`config.mk`:
```
export PLATFORM = asap7
export DESIGN_NAME = nibble_serial_adder16_flat
export DESIGN_NICKNAME = d
export VERILOG_FILES = /design/src/rtl/nibble_serial_adder16_pkg.sv /design/src/rtl/nibble_serial_adder16_if.sv /design/src/rtl/nibble_serial_adder16_add4.sv /design/src/rtl/nibble_serial_adder16.sv /design/src/flat_wrapper.sv
export SDC_FILE = /design/constraint.sdc
export NUM_CORES = 1
export LEC_CHECK = 0
export ABC_AREA = 1
export ABC_CLOCK_PERIOD_IN_PS = 570
export BUFFER_PORTS_ARGS = -buffer_cell BUFx2_ASAP7_75t_R
export CORE_ASPECT_RATIO = 0.8
export CORE_MARGIN = 2
export CORE_UTILIZATION = 51
export CORNER = WC
export DETAILED_ROUTE_END_ITERATION = 16
export PLACE_DENSITY = 0.78
export SLEW_MARGIN = 20
export SYNTH_ARGS = -nofsm -noshare
export SYNTH_HDL_FRONTEND = slang
export SYNTH_HIERARCHICAL = 1
export SYNTH_MINIMUM_KEEP_SIZE = 0
export SYNTH_SLANG_ARGS = --single-unit
```
`constraint.sdc`:
```
# times in ps, capacitances in fF
create_clock -name clk -period 570 [get_ports clk]
set_input_delay 114 -clock clk [delete_from_list [all_inputs] [get_ports clk]]
set_output_delay 114 -clock clk [all_outputs]
set_load 5 [all_outputs]
```
`src/rtl/nibble_serial_adder16_pkg.sv`:
```
// Shared widths, slice geometry and FSM state type for the nibble-serial 16-bit adder.
package nibble_serial_adder16_pkg;

  localparam int unsigned N       = 16;
  localparam int unsigned SLICE   = 4;
  localparam int unsigned NSLICES = N / SLICE;
  localparam int unsigned IdxW    = $clog2(NSLICES);

  typedef enum logic [1:0] {
    StIdle,
    StRun,
    StDone
  } state_e;

endpackage

```
`src/rtl/nibble_serial_adder16_if.sv`:
```
// Request/result bundle between the ALU (master) and the serial adder (slave).
interface nibble_serial_adder16_if;
  import nibble_serial_adder16_pkg::*;

  logic         start;
  logic [N-1:0] inp1;
  logic [N-1:0] inp2;
  logic         cin;
  logic [N-1:0] sum;
  logic         co;
  logic         ovf;
  logic         busy;
  logic         done;

  modport master (
    output start, inp1, inp2, cin,
    input  sum, co, ovf, busy, done
  );

  modport slave (
    input  start, inp1, inp2, cin,
    output sum, co, ovf, busy, done
  );

endinterface

```
`src/rtl/nibble_serial_adder16_add4.sv`:
```
// Combinational 4-bit ripple adder built from full-adder bit cells; exposes the MSB carry-in.
module nibble_add4 (
  input  logic [3:0] a_i,
  input  logic [3:0] b_i,
  input  logic       ci_i,
  output logic [3:0] s_o,
  output logic       c3_o,
  output logic       co_o
);

  logic [4:0] c;

  assign c[0] = ci_i;

  for (genvar i = 0; i < 4; i++) begin : g_fa
    assign s_o[i]   = a_i[i] ^ b_i[i] ^ c[i];
    assign c[i+1]   = (a_i[i] & b_i[i]) | (c[i] & (a_i[i] ^ b_i[i]));
  end

  assign c3_o = c[3];
  assign co_o = c[4];

endmodule

```
`src/rtl/nibble_serial_adder16.sv`:
```
// 16-bit adder computing one nibble per cycle, LSB first, through a single 4-bit slice.
module nibble_serial_adder16
  import nibble_serial_adder16_pkg::*;
(
  input  logic clk,
  input  logic rst,
  nibble_serial_adder16_if.slave bus
);

  state_e            state_q, state_d;
  logic [IdxW-1:0]   idx_q, idx_d;
  logic              carry_q, carry_d;
  logic [N-1:0]      op_a_q, op_a_d;
  logic [N-1:0]      op_b_q, op_b_d;
  logic [N-1:0]      sum_q, sum_d;
  logic              co_q, co_d;
  logic              ovf_q, ovf_d;

  logic [SLICE-1:0]  slice_a, slice_b, slice_s;
  logic              slice_c3, slice_co;

  assign slice_a = op_a_q[int'(idx_q) * SLICE +: SLICE];
  assign slice_b = op_b_q[int'(idx_q) * SLICE +: SLICE];

  nibble_add4 u_slice (
    .a_i  (slice_a),
    .b_i  (slice_b),
    .ci_i (carry_q),
    .s_o  (slice_s),
    .c3_o (slice_c3),
    .co_o (slice_co)
  );

  always_comb begin
    state_d = state_q;
    idx_d   = idx_q;
    carry_d = carry_q;
    op_a_d  = op_a_q;
    op_b_d  = op_b_q;
    sum_d   = sum_q;
    co_d    = co_q;
    ovf_d   = ovf_q;

    unique case (state_q)
      // DONE accepts a new request exactly like IDLE for back-to-back issue.
      StIdle, StDone: begin
        if (bus.start) begin
          op_a_d  = bus.inp1;
          op_b_d  = bus.inp2;
          carry_d = bus.cin;
          idx_d   = '0;
          sum_d   = '0;
          co_d    = 1'b0;
          ovf_d   = 1'b0;
          state_d = StRun;
        end else begin
          state_d = StIdle;
        end
      end
      StRun: begin
        sum_d[int'(idx_q) * SLICE +: SLICE] = slice_s;
        carry_d = slice_co;
        idx_d   = idx_q + IdxW'(1);
        if (idx_q == IdxW'(NSLICES - 1)) begin
          co_d    = slice_co;
          ovf_d   = slice_c3 ^ slice_co;
          state_d = StDone;
        end
      end
      default: state_d = StIdle;
    endcase
  end

  always_ff @(posedge clk) begin
    if (rst) begin
      state_q <= StIdle;
      idx_q   <= '0;
      carry_q <= 1'b0;
      op_a_q  <= '0;
      op_b_q  <= '0;
      sum_q   <= '0;
      co_q    <= 1'b0;
      ovf_q   <= 1'b0;
    end else begin
      state_q <= state_d;
      idx_q   <= idx_d;
      carry_q <= carry_d;
      op_a_q  <= op_a_d;
      op_b_q  <= op_b_d;
      sum_q   <= sum_d;
      co_q    <= co_d;
      ovf_q   <= ovf_d;
    end
  end

  assign bus.sum  = sum_q;
  assign bus.co   = co_q;
  assign bus.ovf  = ovf_q;
  assign bus.busy = (state_q == StRun);
  assign bus.done = (state_q == StDone);

endmodule

```
`src/flat_wrapper.sv`:
```
// flat-port wrapper written by rule: the top's interface ports become plain ports
module nibble_serial_adder16_flat import nibble_serial_adder16_pkg::*;
  (clk, rst, bus_start, bus_inp1, bus_inp2, bus_cin, bus_sum, bus_co, bus_ovf, bus_busy, bus_done);
  nibble_serial_adder16_if bus_i ();
  input  logic clk;
  input  logic rst;
  input wire logic [$bits(bus_i.start)-1:0] bus_start;
  input wire logic [$bits(bus_i.inp1)-1:0] bus_inp1;
  input wire logic [$bits(bus_i.inp2)-1:0] bus_inp2;
  input wire logic [$bits(bus_i.cin)-1:0] bus_cin;
  output wire logic [$bits(bus_i.sum)-1:0] bus_sum;
  output wire logic [$bits(bus_i.co)-1:0] bus_co;
  output wire logic [$bits(bus_i.ovf)-1:0] bus_ovf;
  output wire logic [$bits(bus_i.busy)-1:0] bus_busy;
  output wire logic [$bits(bus_i.done)-1:0] bus_done;
  assign bus_i.start = bus_start;
  assign bus_i.inp1 = bus_inp1;
  assign bus_i.inp2 = bus_inp2;
  assign bus_i.cin = bus_cin;
  assign bus_sum = bus_i.sum;
  assign bus_co = bus_i.co;
  assign bus_ovf = bus_i.ovf;
  assign bus_busy = bus_i.busy;
  assign bus_done = bus_i.done;
  nibble_serial_adder16 u_core (.clk(clk), .rst(rst), .bus(bus_i));
endmodule
```
`asap7_excerpts/config.mk`:
```
# From asap7/config.mk (excerpt)
# The design's config.mk overrides what is set with ?=.
export DONT_USE_CELLS          = *x1p*_ASAP7* *xp*_ASAP7*
export DONT_USE_CELLS          += SDF* ICG*
export PLACE_DENSITY ?= 0.60
export MIN_ROUTING_LAYER       ?= M2
export MIN_CLK_ROUTING_LAYER   ?= M4
export MAX_ROUTING_LAYER       ?= M7
```
`asap7_excerpts/tech.lef`:
```
# From asap7/lef/asap7_tech_1x_201209.lef (excerpt)
LAYER M2
  TYPE ROUTING ;
  DIRECTION HORIZONTAL ;
  WIDTH 0.018 ;
  PITCH 0.045 0.036 ;
END M2
LAYER M3
  TYPE ROUTING ;
  DIRECTION VERTICAL ;
  PITCH 0.036 ;
  WIDTH 0.018 ;
END M3
LAYER M4
  TYPE ROUTING ;
  DIRECTION HORIZONTAL ;
  PITCH 0.048 ;
  WIDTH 0.024 ;
END M4
LAYER M5
  TYPE ROUTING ;
  DIRECTION VERTICAL ;
  PITCH 0.048 ;
  WIDTH 0.024 ;
END M5
LAYER M6
  TYPE ROUTING ;
  DIRECTION HORIZONTAL ;
  PITCH 0.064 ;
  WIDTH 0.032 ;
END M6
LAYER M7
  TYPE ROUTING ;
  DIRECTION VERTICAL ;
  PITCH 0.064 ;
  WIDTH 0.032 ;
  TYPE ROUTING ;
  DIRECTION VERTICAL ;
END M7
# From asap7/lef/asap7sc7p5t_28_R_1x_220121a.lef (excerpt)
SITE asap7sc7p5t
  CLASS CORE ;
  SIZE 0.054 BY 0.270 ;
END asap7sc7p5t
```
`asap7_excerpts/setRC.tcl`:
```
# From asap7/setRC.tcl (excerpt)
# kohm/um and fF/um, for estimates until the routed wires are extracted.
set_layer_rc -layer M2 -resistance 4.62311E-02 -capacitance 1.84542E-01
set_layer_rc -layer M3 -resistance 3.63251E-02 -capacitance 1.53955E-01
set_layer_rc -layer M4 -resistance 2.03083E-02 -capacitance 1.89434E-01
set_layer_rc -layer M5 -resistance 1.93005E-02 -capacitance 1.71593E-01
set_layer_rc -layer M6 -resistance 1.18619E-02 -capacitance 1.76146E-01
set_layer_rc -layer M7 -resistance 1.25311E-02 -capacitance 1.47030E-01
set_wire_rc -signal -resistance 3.23151E-02 -capacitance 1.73323E-01
set_wire_rc -clock -resistance 5.13971E-02 -capacitance 1.44549E-01
```
`asap7_excerpts/cells.lib`:
```
/* Excerpt of the cell library that the flow read, with its values unchanged. It holds, for a
   selection of cell families, the type with the most instances after synthesis of run 1. It also
   covers part of the worst setup path after synthesis of run 1. Some of that path's arcs have their
   delay table, with only the index points near the path's slews and loads. Units and nominal
   conditions, the same in each file, are given once. Other cells, attributes and tables are
   omitted. */
/* asap7/lib/NLDM/asap7sc7p5t_AO_RVT_SS_nldm_211120.lib.gz */
library (asap7sc7p5t_AO_RVT_SS_nldm_211120) {
  delay_model : table_lookup;
  capacitive_load_unit (1,ff);
  leakage_power_unit : "1pW";
  time_unit : "1ps";
  voltage_unit : "1V";
  nom_temperature : 100;
  nom_voltage : 0.63;
  operating_conditions (PVT_0P63V_100C) {
    process : 1;
    temperature : 100;
    voltage : 0.63;
  }
  lu_table_template (delay_template_7x7_x1) {
    variable_1 : input_net_transition;
    variable_2 : total_output_net_capacitance;
  }
  cell (AOI21x1_ASAP7_75t_R) {
    area : 0.11664;
    pin (Y) {
      direction : output;
      function : "(!A1 * !B) + (!A2 * !B)";
      timing () {
        related_pin : "A1";
        timing_sense : negative_unate;
        timing_type : combinational;
        cell_rise (delay_template_7x7_x1) {
          index_1 ("20, 40");
          index_2 ("0.36, 0.72");
          values ( \
            "15.4834, 18.0804", \
            "18.338, 21.5428" \
          );
        }
      }
    }
    pin (A1) {
      direction : input;
      capacitance : 1.02945;
    }
    pin (A2) {
      direction : input;
      capacitance : 0.885352;
    }
    pin (B) {
      direction : input;
      capacitance : 1.06635;
    }
  }
}
/* asap7/lib/NLDM/asap7sc7p5t_INVBUF_RVT_SS_nldm_220122.lib.gz */
library (asap7sc7p5t_INVBUF_RVT_SS_nldm_211120) {
  lu_table_template (delay_template_7x7_x1) {
    variable_1 : input_net_transition;
    variable_2 : total_output_net_capacitance;
  }
  cell (BUFx6f_ASAP7_75t_R) {
    area : 0.1458;
    pin (Y) {
      direction : output;
      function : "A";
      timing () {
        related_pin : "A";
        timing_sense : positive_unate;
        timing_type : combinational;
        cell_fall (delay_template_7x7_x1) {
          index_1 ("40, 80");
          index_2 ("2.88, 5.76, 11.52");
          values ( \
            "35.6888, 39.0962, 44.7122", \
            "45.8207, 49.4843, 55.4354" \
          );
        }
      }
    }
    pin (A) {
      direction : input;
      capacitance : 1.11924;
    }
  }
  cell (INVx1_ASAP7_75t_R) {
    area : 0.04374;
    leakage_power () {
      value : 707.158;
    }
    pin (Y) {
      direction : output;
      function : "!A";
    }
    pin (A) {
      direction : input;
      capacitance : 0.578766;
    }
  }
  cell (INVx3_ASAP7_75t_R) {
    area : 0.0729;
    pin (Y) {
      direction : output;
      function : "!A";
      timing () {
        related_pin : "A";
        timing_sense : negative_unate;
        timing_type : combinational;
        cell_fall (delay_template_7x7_x1) {
          index_1 ("40, 80");
          index_2 ("1.44, 2.88");
          values ( \
            "14.9617, 19.5175", \
            "19.9924, 26.2912" \
          );
        }
      }
    }
    pin (A) {
      direction : input;
      capacitance : 1.64217;
    }
  }
}
/* asap7/lib/NLDM/asap7sc7p5t_OA_RVT_SS_nldm_211120.lib.gz */
library (asap7sc7p5t_OA_RVT_SS_nldm_211120) {
  cell (OA21x2_ASAP7_75t_R) {
    area : 0.10206;
    leakage_power () {
      value : 2495.68;
    }
    pin (Y) {
      direction : output;
      function : "(A1 * B) + (A2 * B)";
    }
    pin (A1) {
      direction : input;
      capacitance : 0.513005;
    }
    pin (A2) {
      direction : input;
      capacitance : 0.542924;
    }
    pin (B) {
      direction : input;
      capacitance : 0.531608;
    }
  }
}
/* asap7/lib/NLDM/asap7sc7p5t_SEQ_RVT_SS_nldm_220123.lib */
library (asap7sc7p5t_SEQ_RVT_SS_nldm_220123) {
  cell (DFFHQNx1_ASAP7_75t_R) {
    area : 0.2916;
    leakage_power () {
      value : 3148.24;
    }
    pin (QN) {
      direction : output;
      function : "IQN";
    }
    pin (CLK) {
      direction : input;
      capacitance : 0.446638;
    }
    pin (D) {
      direction : input;
      capacitance : 0.524726;
    }
    ff (IQN,IQNN) {
      clocked_on : "CLK";
      next_state : "!D";
    }
  }
}
/* asap7/lib/NLDM/asap7sc7p5t_SIMPLE_RVT_SS_nldm_211120.lib.gz */
library (asap7sc7p5t_SIMPLE_RVT_SS_nldm_211120) {
  lu_table_template (delay_template_7x7_x1) {
    variable_1 : input_net_transition;
    variable_2 : total_output_net_capacitance;
  }
  cell (NAND2x1_ASAP7_75t_R) {
    area : 0.08748;
    pin (Y) {
      direction : output;
      function : "(!A) + (!B)";
      timing () {
        related_pin : "B";
        timing_sense : negative_unate;
        timing_type : combinational;
        cell_fall (delay_template_7x7_x1) {
          index_1 ("10, 20, 40, 80");
          index_2 ("1.44, 2.88");
          values ( \
            "13.9157, 20.2713", \
            "17.3212, 23.6727", \
            "22.6604, 30.5918", \
            "29.4689, 40.4363" \
          );
        }
      }
    }
    pin (A) {
      direction : input;
      capacitance : 0.924899;
    }
    pin (B) {
      direction : input;
      capacitance : 0.924444;
    }
  }
  cell (NOR2x1_ASAP7_75t_R) {
    area : 0.08748;
    pin (Y) {
      direction : output;
      function : "(!A * !B)";
      timing () {
        related_pin : "B";
        timing_sense : negative_unate;
        timing_type : combinational;
        cell_fall (delay_template_7x7_x1) {
          index_1 ("40, 80");
          index_2 ("2.88, 5.76");
          values ( \
            "33.9297, 48.0459", \
            "46.3748, 63.4005" \
          );
        }
      }
    }
    pin (A) {
      direction : input;
      capacitance : 0.940205;
    }
    pin (B) {
      direction : input;
      capacitance : 0.955654;
    }
  }
}
```
## Cells and area after synthesis of run 1, for the excerpt's cell types

Cells by type:

| library cell | count | area of all instances (µm²) |
|---|---|---|
| OA21x2 | 64 | 6.532 |
| DFFHQNx1 | 55 | 16.038 |
| INVx1 | 49 | 2.143 |
| NAND2x1 | 31 | 2.712 |
| AOI21x1 | 27 | 3.149 |
| INVx3 | 11 | 0.802 |
| NOR2x1 | 6 | 0.525 |
| BUFx6f | 3 | 0.437 |
| other types (15) | 63 | 8.486 |
| total | 309 | 40.824 |

## Slew, load and delay along the worst setup path after synthesis of run 1

No wires, ideal clock.

| launch | value |
|---|---|
| path kind | register to register |
| clock arrival at the launching flip-flop | 0.0 ps |

Arc by arc:

| library cell | arc | edge in and out | input transition (ps) | load (fF) | arc delay (ps) |
|---|---|---|---|---|---|
| DFFHQNx1 | CLK to QN | rise to fall | 0.0 | 4.97 | 102.3 |
| INVx2 | A to Y | fall to rise | 74.4 | 3.41 | 36.1 |
| NOR2x1 | B to Y | rise to fall | 43.7 | 2.90 | 35.2 |
| BUFx6f | A to Y | fall to fall | 55.1 | 9.90 | 47.1 |
| AOI22x1 | B1 to Y | fall to rise | 25.0 | 0.92 | 24.7 |
| NAND2x1 | B to Y | rise to fall | 35.4 | 1.84 | 23.5 |
| FAx1 | B to CON | fall to rise | 27.1 | 1.64 | 49.6 |
| INVx3 | A to Y | rise to fall | 78.8 | 1.40 | 19.7 |
| FAx1 | CI to CON | fall to rise | 21.4 | 1.64 | 44.6 |
| INVx3 | A to Y | rise to fall | 78.9 | 1.40 | 19.7 |
| FAx1 | CI to CON | fall to rise | 21.4 | 1.64 | 44.6 |
| INVx3 | A to Y | rise to fall | 79.1 | 2.30 | 23.6 |
| FAx1 | CI to SN | fall to fall | 25.5 | 1.64 | 90.1 |
| INVx3 | A to Y | fall to rise | 64.0 | 4.28 | 31.2 |
| NAND3x1 | C to Y | rise to fall | 37.5 | 1.03 | 21.0 |
| AOI21x1 | A1 to Y | fall to rise | 23.7 | 0.52 | 17.2 |

| end of the path | value |
|---|---|
| arrival | 630.2 ps |
| required time | 540.1 ps |
| path slack | -90.1 ps |

==> results of run 1 <==
==> cell families (layout without fill, tap and decap cells) <==
logic type,count (synthesis),after routing,synth area share
fa+ha+maj,4,4,0.0200
compound gates,108,108,0.296
simple gates,61,61,0.161
buf+inv,80,143,0.126
xor+xnor,1,1,0.00393
flops,55,55,0.393
==> per-stage QoR <==
| step | worst slack (ps) | util | instance area [um2] | setup TNS (ps) |
|---|---|---|---|---|
| CTS | -71.6 | 0.607 | 47.2 | -366 |
| detailed placement | -59.1 | 0.587 | 45.7 | -272 |
| finish | -71.4 | 0.607 | 47.2 | -371 |
| global placement | -53.4 | 0.587 | 45.7 | -239 |
| floorplan | -89.0 | - | 40.9 | -537 |
| global route | -91.4 | 0.607 | 47.2 | -588 |
==> worst min path at each step <==
stage	to	cells after the start	startpoint	slack [ps]
after floorplan	u_core/op_a_q[6]	2	u_core/op_a_q[6]	97
after global placement	u_core/bus.sum[4]	3	u_core/bus.sum[4]	102
after detailed placement	u_core/bus.sum[6]	3	u_core/bus.sum[6]	102
after CTS	u_core/carry_q	3	bus_cin	45
after global routing	u_core/op_a_q[0]	2	bus_inp1[0]	39
final	u_core/op_a_q[9]	2	bus_inp1[9]	47
==> power by group through the flow <==
stage	Combinational [mW]	Sequential, mW	Clock, mW
after CTS	0.0526	0.0996	0.0524
after floorplan	0.0446	0.103	0
final	0.0525	0.0996	0.0518
after global placement	0.0510	0.103	0
after detailed placement	0.0512	0.103	0
after global routing	0.0550	0.0999	0.0544
==> cell usage in the layout, fill, tap and decap left out <==
cell	netlist	routed
NAND2x2	2	4
AND2x4	1	2
INVx2	2	2
NAND2x1	31	29
NOR2x1	6	4
OAI21x1	2	2
BUFx5	0	1
INVx1	49	49
BUFx6f	3	1
NOR2x2	2	4
BUFx2	2	73
OR2x2	1	1
DFFHQNx1	55	53
BUFx10	0	3
OR3x1	3	3
INVx3	11	11
NAND3x1	13	13
XNOR2x2	1	1
FAx1	4	4
OA21x2	64	64
DFFHQNx2	0	2
AND2x2	2	1
AOI21x1	27	27
BUFx3	11	3
AOI22x1	15	15
==> area by class of cell <==
class                      count  area [um2]
sequential                    55        16.1
clock buffer                   8       0.977
fill                         431        30.6
timing repair buffer          73        5.48
tap                           58        1.69
multi-input combinational    174        19.9
inverter                      62        3.06
==> flip-flops by register name, summed over array words and instances, names as in the netlist <==
name            flops
u_core/bus.sum     16
u_core/op_a_q      16
u_core/op_b_q      16
u_core/idx_q        2
u_core/state_q      2
u_core/bus.co       1
u_core/bus.ovf      1
u_core/carry_q      1
==> critical path: stages (launching register included) <==
cell and delay, ps:
DFFHQNx2 139, AND2x4 52, AOI22x1 24, NAND2x1 23, FAx1 51, INVx3 20
FAx1 45, INVx3 20, FAx1 46, INVx3 23, FAx1 91, INVx3 37
NAND3x1 24, AOI21x1 20
==> metal layers <==
| layer | GRT usage | vias to the layer above |
|---|---|---|
| M1 | - | 1101 |
| M2 | 0.136 | 1414 |
| M3 | 0.0912 | 119 |
| M4 | 0.0258 | 29 |
| M5 | 0.0161 | 0 |
| M6 | 0 | 0 |
| M7 | 0 | - |
==> timing repair <==
item / CTS / global route
setup buffers: 3 / 0
hold endpoints to repair: 0 / 0
pin swaps: 4 / 4
setup endpoints to repair: 11 / 11
gates resized for setup: 7 / 0
==> impl_metrics.yaml, run 1 <==
clock_tree:
  clk_pin_slew_worst_paths_ps: 77
  cts_tree: "done"
  root_buffer: "BUFx2"
  h-tree-depth: 2
  cts.sinks: 55
  numCtsBuffers: 5
  cts_buffer_depth: 2
  clk_latency_ps: 88
  holdBufCountCts: 0
sta:
  period_share: 1.13
  relSlewSlack: 0.442
  final.min_clock_period_ps: 641
  maxSlewViolCount: 0
  rsz0062_at_grt: "yes"
  tightest_slew_ps: 178
  holdWs_ps: 46.6
  finalSetupViolCount: 11
  finalClockSkew_ps: 10.4
  hold_viol_final: 0
  fmax_mhz: 1560
  fin_ws_ps: -71.4
floorplanning:
  initial_utilization: 0.525
  ios: 56
  core_um2: 77.8
  die_area_um2: 168
  fp.dieW_um: 14.0
  die_height_um: 12.0
  num_rows: 29
logic_synthesis:
  ys_async_sr_fraction: 0
  ys_seq_area_frac: 0.393
  synth_area_um2: 40.8
  synth_ff_type: "DFFHQNx1"
  synthCells: 309
  yosys-top-cells-area: "DFFHQNx1 39%, OA21x2 16%, AOI21x1 7.7%"
  yosysTopAreaCell: "DFFHQNx1"
  yosys.cell_types.count: 23
  synth.most_common_cell: "OA21x2"
  syn_nets: 349
  ys_top_cells_by_count: "64 x OA21x2, 55 x DFFHQNx1, 49 x INVx1, 31 x NAND2x1, 27 x AOI21x1"
  synth.avg_cell_area_um2: 0.132
  synth_top_area_frac: 0.393
  ys_warn_count: 34
  ys_seq_elements: 55
route:
  drtAntennaViolNets: 0
  wl_um: 758
  routed_via_density: 6.19
  route.detailed.wl_per_inst_um: 1.76
  via_count: 2663
  route.detailed.drc: 0
  dr_wl_m3_um: 323
  drt_pre_antenna_iters: 2
  wl_m4_um: 68
  routed.top_layer: "M5"
  drtIter0Drc: 64
  wl_m2_um: 336
setup_path:
  cp-endpoint: "u_core/bus.sum[11]"
  reg2reg_depth: 13
  path_max_fanout: 5
  crit-reg2reg-launch: "u_core/idx_q[0]"
  crit_type: "register to register"
  timing.rr.end: "u_core/bus.sum[11]"
  worstSetupStartpointType: "register"
  worstPathArrival_ps: 705
  required_ps: 633
  worst_setup_path_end_kind: "register"
  rrSetupSlack_ps: -71
  cp-startpoint: "u_core/idx_q[0]"
min_path:
  min_path_type: "primary input to register"
global_routing:
  grt_max_degree: 37
  grt_pass1_vias: 2473
  gr-usage-all-layers: 0.0546
  overflow: 0
  grt_first_pass_wirelength_mm: 1.22
placement:
  dp_cells: 419
  port_buffers: 55
  gp_congestion: 0.566
  dp_hpwl_um: 588
power_and_ir_drop:
  internal_power_mw: 0.143
  p_leak_nw: 584
  pwr_density_cell_nw_per_um2: 4320
  power.share.clock: 0.254
  switchingPower_mw: 0.0603
  p_sw_frac: 0.296
  fin_total_pwr_mw: 0.204
  combinationalPowerShare: 0.257
  p_seq_frac: 0.489
  ir_drop_mv: 1.87
outcome:
  status: "complete, but fails checks"
  violations: "setup timing"
cells_and_area:
  layoutNonFillerInstCount: 430
  drive_above_1_share: 0.465
  fin_nets: 411
  diodes: 0
  area_growth_pct: 15.7
flow_run:
  drv_cap: 0
(Power assumes the default switching activity.)
==> run 2: changes to the inputs <==
- GPL_TIMING_DRIVEN: not set -> 0
- PLACE_DENSITY: 0.78 -> not set
- PLACE_DENSITY_LB_ADDON: not set -> 0.2
==> impl_metrics.yaml, run 2 (synthesized netlist as in run 1, its figures left out) <==
outcome:
  status: "complete, but fails checks"
  violations: "setup timing"
clock_tree:
  numCtsBuffers: 5
  h-tree-depth: 2
  cts_buffer_depth: 2
  cts_tree: "done"
  root_buffer: "BUFx2"
  clk_pin_slew_worst_paths_ps: 72
  cts.sinks: 55
  clk_latency_ps: 88
cells_and_area:
  seq_area_um2: 16.1
  fin_nets: 428
  fin_area_um2: 48.8
  n_fill_cell: 429
  drive_above_1_share: 0.483
  area_growth_pct: 19.5
  diodes: 0
  multi_input_area_um2: 19.9
  layoutNonFillerInstCount: 447
  layout_commonest_cell: "BUFx2"
  layout_common_cells: "79 x BUFx2, 64 x OA21x2, 54 x DFFHQNx1, 49 x INVx1, 30 x NAND2x1"
sta:
  rsz0062_at_grt: "yes"
  maxSlewViolCount: 0
  holdWs_ps: 46.8
  hold_viol_final: 0
  tightest_slew_ps: 109
  finalSetupViolCount: 11
  final.min_clock_period_ps: 664
  period_share: 1.16
  tns_ps: -552
  relSlewSlack: 0.658
  finalClockSkew_ps: 9.90
  fmax_mhz: 1510
  fin_ws_ps: -93.7
floorplanning:
  num_rows: 29
  ios: 56
  fp.dieW_um: 14.0
  initial_utilization: 0.525
  die_area_um2: 168
  die_height_um: 12.0
  core_um2: 77.8
route:
  drt_pre_antenna_iters: 3
  via_count: 2783
  route.detailed.drc: 0
  routed_via_density: 6.23
  drtAntennaViolNets: 0
  wl_um: 821
  route.detailed.wl_per_inst_um: 1.84
  drtIter0Drc: 49
power_and_ir_drop:
  combinationalPowerShare: 0.287
  p_sw_frac: 0.308
  switchingPower_mw: 0.0611
  internal_power_mw: 0.137
  power.share.clock: 0.214
  fin_total_pwr_mw: 0.199
  p_leak_nw: 619
  ir_drop_mv: 1.37
  pwr_density_cell_nw_per_um2: 4070
  p_seq_frac: 0.500
global_routing:
  grt_first_pass_wirelength_mm: 1.34
  overflow: 0
  grt_pass1_vias: 2672
  gr-usage-all-layers: 0.0610
  grt_max_degree: 16
setup_path:
  worstPathArrival_ps: 729
  required_ps: 635
  path_max_fanout: 4
  crit_type: "register to register"
  worstSetupStartpointType: "register"
  worst_setup_path_end_kind: "register"
placement:
  dp_hpwl_um: 612
  dp_cells: 421
  port_buffers: 54
  place_area_um2: 46.5
  gp_congestion: 0.553
min_path:
  min_path_type: "primary input to register"
flow_run:
  drv_cap: 0
## run 2: changes by cell type in the layout (fill, tap and decap cells not counted), sizes merged
| cell | change |
|---|---|
| BUF | +17 |
## run 2: worst paths after layout
check                         from                 to  slack (ps)  cells after the start
setup reg to reg   u_core/idx_q[0]  u_core/bus.sum[3]         -94                     15
setup / recovery   u_core/idx_q[0]  u_core/bus.sum[3]         -94                     15
hold / removal             bus_cin     u_core/carry_q          47                      3
hold reg to reg   u_core/op_a_q[6]   u_core/op_a_q[6]         100                      2
## run 2: power by group through the flow
stage	clock [mW]	combinational [mW]	sequential [mW]
4_1_cts	0.0431	0.0571	0.0993
5_1_grt	0.0452	0.0596	0.0996
3_3_place_gp	0	0.0534	0.103
2_1_floorplan	0	0.0446	0.103
3_5_place_dp	0	0.0536	0.103
6_report	0.0424	0.0569	0.0993
## run 2: metrics by stage
step                      utilization  setup slack, ps
after global routing            0.627             -117
after floorplan                     -            -89.0
after CTS                       0.629             -106
after global placement          0.598             -129
final                           0.627            -93.7
after detailed placement        0.598             -134
## run 2: cell type report
cell class	instances	share of cell area
flip-flops and latches	55	0.329
repair buffers	75	0.116
multi-input cells	174	0.408
inverters	62	0.0628
clock buffers	8	0.0146
plain buffers	15	0.0347
well taps	58	0.0347
## run 2: what timing repair did
item | 4_1_cts | 5_1_grt
pin swaps | 28 | 11
gates resized for setup | 11 | 0
endpoints found under the setup margin | 15 | 11
setup buffers | 19 | 2
hold buffers | 0 | 0
## run 2: per-layer routing
layer	global-route usage	vias up	part of all wire	wire length [um]
M6	0	0	0	0
M7	0	-	0	0
M5	0.0196	0	0.046	38
M4	0.0223	34	0.10	82
M3	0.113	162	0.44	365
M2	0.142	1452	0.41	335
M1	-	1135	-	-
## run 2: critical path: stages, from the launching register on
cell and delay, ps:
DFFHQNx2 115, BUFx6f 38, NOR2x2 21, BUFx6f 32, AOI22x1 24, NAND2x1 24
FAx1 51, INVx3 20, FAx1 46, INVx3 20, FAx1 46, INVx3 25
FAx1 98, INVx3 40, NAND3x1 22, AOI21x1 19
==> run 3: changes to the inputs <==
- SYNTH_HIERARCHICAL: 1 -> not set
- SYNTH_MINIMUM_KEEP_SIZE: 0 -> not set
==> impl_metrics.yaml, run 3 <==
placement:
  place_area_um2: 46.7
  gp_congestion: 0.566
  dp_hpwl_um: 660
  pre_cts_ws_ps: -213
  port_buffers: 54
power_and_ir_drop:
  p_sw_frac: 0.301
  power.share.clock: 0.211
  ir_drop_mv: 1.23
  pwr_density_cell_nw_per_um2: 3890
  combinationalPowerShare: 0.263
  p_leak_nw: 630
  switchingPower_mw: 0.0575
  p_seq_frac: 0.525
  internal_power_mw: 0.133
sta:
  rsz0062_at_grt: "yes"
  maxSlewViolCount: 0
  finalClockSkew_ps: 11.7
  fmax_mhz: 1590
  period_share: 1.10
  finalSetupViolCount: 6
  fin_ws_ps: -58.8
  hold_viol_final: 0
  relSlewSlack: 0.338
  tns_ps: -265
  final.min_clock_period_ps: 629
  tightest_slew_ps: 212
logic_synthesis:
  yosysTopAreaCell: "DFFHQNx1"
  synth_comb_area_leader: "compound AO/OA/AOI/OAI gates"
  ys_async_sr_fraction: 0
  synth.avg_cell_area_um2: 0.127
  synth_top_area_frac: 0.390
  synth.most_common_cell: "DFFHQNx1"
  synth_area_um2: 41.1
  ys_warn_count: 1
  synthSimpleGateAreaFrac: 0.204
  synth_xor_area_frac: 0
  synth_compound_area_frac: 0.242
  ys_top_cells_by_count: "55 x DFFHQNx1, 40 x INVx1, 40 x NAND2x1, 32 x BUFx2, 25 x OA21x2"
  syn_nets: 364
  synth_ff_type: "DFFHQNx1"
  synthCells: 324
  ys_seq_elements: 55
  yosys-top-cells-area: "DFFHQNx1 39%, NAND2x1 8.5%, OA21x2 6.2%"
  yosys.cell_types.count: 31
  ys_seq_area_frac: 0.390
  synthAdderAreaFrac: 0.0199
global_routing:
  grt_first_pass_wirelength_mm: 1.37
  grt_pass1_vias: 2699
  grt_max_degree: 17
  gr-usage-all-layers: 0.0623
  overflow: 0
route:
  via_count: 2958
  wl_m4_um: 94
  drtAntennaViolNets: 0
  route.detailed.drc: 0
  drtIter0Drc: 79
  dr_wl_m3_um: 371
  drt_pre_antenna_iters: 4
  routed_via_density: 6.42
  wl_um: 861
  route.detailed.wl_per_inst_um: 1.87
  wl_m2_um: 360
setup_path:
  required_ps: 636
  worstPathArrival_ps: 695
  crit_type: "register to register"
  worst_setup_path_end_kind: "register"
  worstSetupStartpointType: "register"
  path_max_fanout: 5
floorplanning:
  initial_utilization: 0.528
  fp.dieW_um: 14.0
  num_rows: 29
  die_height_um: 12.0
  die_area_um2: 169
  core_um2: 77.8
  ios: 56
cells_and_area:
  drive_above_1_share: 0.476
  layout_commonest_cell: "BUFx2"
  n_fill_cell: 458
  diodes: 0
  layout_common_cells: "108 x BUFx2, 55 x DFFHQNx1, 40 x INVx1, 40 x NAND2x1, 25 x OA21x2"
  fin_nets: 442
  fin_area_um2: 49.1
  area_growth_pct: 19.6
  fin_util: 0.631
min_path:
  min_path_type: "primary input to register"
clock_tree:
  holdBufCountCts: 0
  clk_latency_ps: 90
  clk_pin_slew_worst_paths_ps: 80
  numCtsBuffers: 5
  cts_buffer_depth: 2
  root_buffer: "BUFx2"
  cts.sinks: 55
  h-tree-depth: 2
  cts_tree: "done"
outcome:
  status: "complete, but fails checks"
  violations: "setup timing"
flow_run:
  drv_cap: 0
[run 3: critical path, cell delays in order (launching register included)]
cell,delay (ps)
DFFHQNx1,101
BUFx6f,39
AND2x4,33
INVx5,11
OA22x2,40
AND3x4,44
FAx1,44
FAx1,48
FAx1,57
INVx1,38
FAx1,62
BUFx3,46
AO32x1,40
[run 3: logic make-up after synthesis]
| logic type | after synthesis |
|---|---|
| buffers and inverters | 90 |
| and+or+nand+nor | 88 |
| adders and majority gates | 4 |
| DFF | 55 |
| AOI/OAI and AO/OA | 87 |
[run 3: timing repair]
action | in CTS | in global routing
gates resized for setup | 8 | 3
pin swaps | 11 | 7
endpoints found under the setup margin | 13 | 11
setup buffers | 15 | 4
[run 3: metal layers]
metal  up-vias  part of all wire  global-route usage
M4          37              0.11              0.0293
M6           0                 0                   0
M1        1184                 -                   -
M2        1554              0.42               0.146
M3         183              0.43               0.112
M7           -                 0                   0
M5           0             0.041              0.0189
[run 3: path summary, 6_finish.rpt]
check | startpoint | endpoint | slack [ps] | depth (start not counted)
min reg2reg | u_core.op_b_q[7] | u_core.op_b_q[7] | 78 | 1
max reg2reg | u_core.idx_q[1] | u_core.bus.sum[15] | -59 | 12
max | u_core.idx_q[1] | u_core.bus.sum[15] | -59 | 12
min | rst | u_core.bus.sum[1] | 33 | 2
[run 3: layout make-up]
class	instances	area, um2	share of cell area
well taps	58	1.69	0.0344
plain buffers	40	3.44	0.0701
multi-input cells	179	19.4	0.396
clock buffers	7	0.554	0.0113
repair buffers	73	5.37	0.109
flip-flops and latches	55	16.0	0.327
inverters	48	2.48	0.0505
clock inverters	1	0.102	0.00208
[run 3: through the flow]
| step | instances | hold WS [ps] | total power [mW] |
|---|---|---|---|
| 2_1_floorplan | 324 | 77.1 | 0.141 |
| 3_3_place_gp | 436 | 80.6 | 0.150 |
| 3_5_place_dp | 436 | 80.5 | 0.150 |
| 4_1_cts | 457 | 34.8 | 0.191 |
| 5_1_grt | 461 | 29.8 | 0.196 |
| 6_report | 461 | 33.2 | 0.191 |
[run 3: power groups by stage]
stage | sequential [mW] | clock, mW | combinational, mW
after floorplan | 0.103 | 0 | 0.0377
after global placement | 0.104 | 0 | 0.0457
after detailed placement | 0.104 | 0 | 0.0461
after CTS | 0.100 | 0.0408 | 0.0496
after global routing | 0.101 | 0.0430 | 0.0525
final | 0.100 | 0.0403 | 0.0503
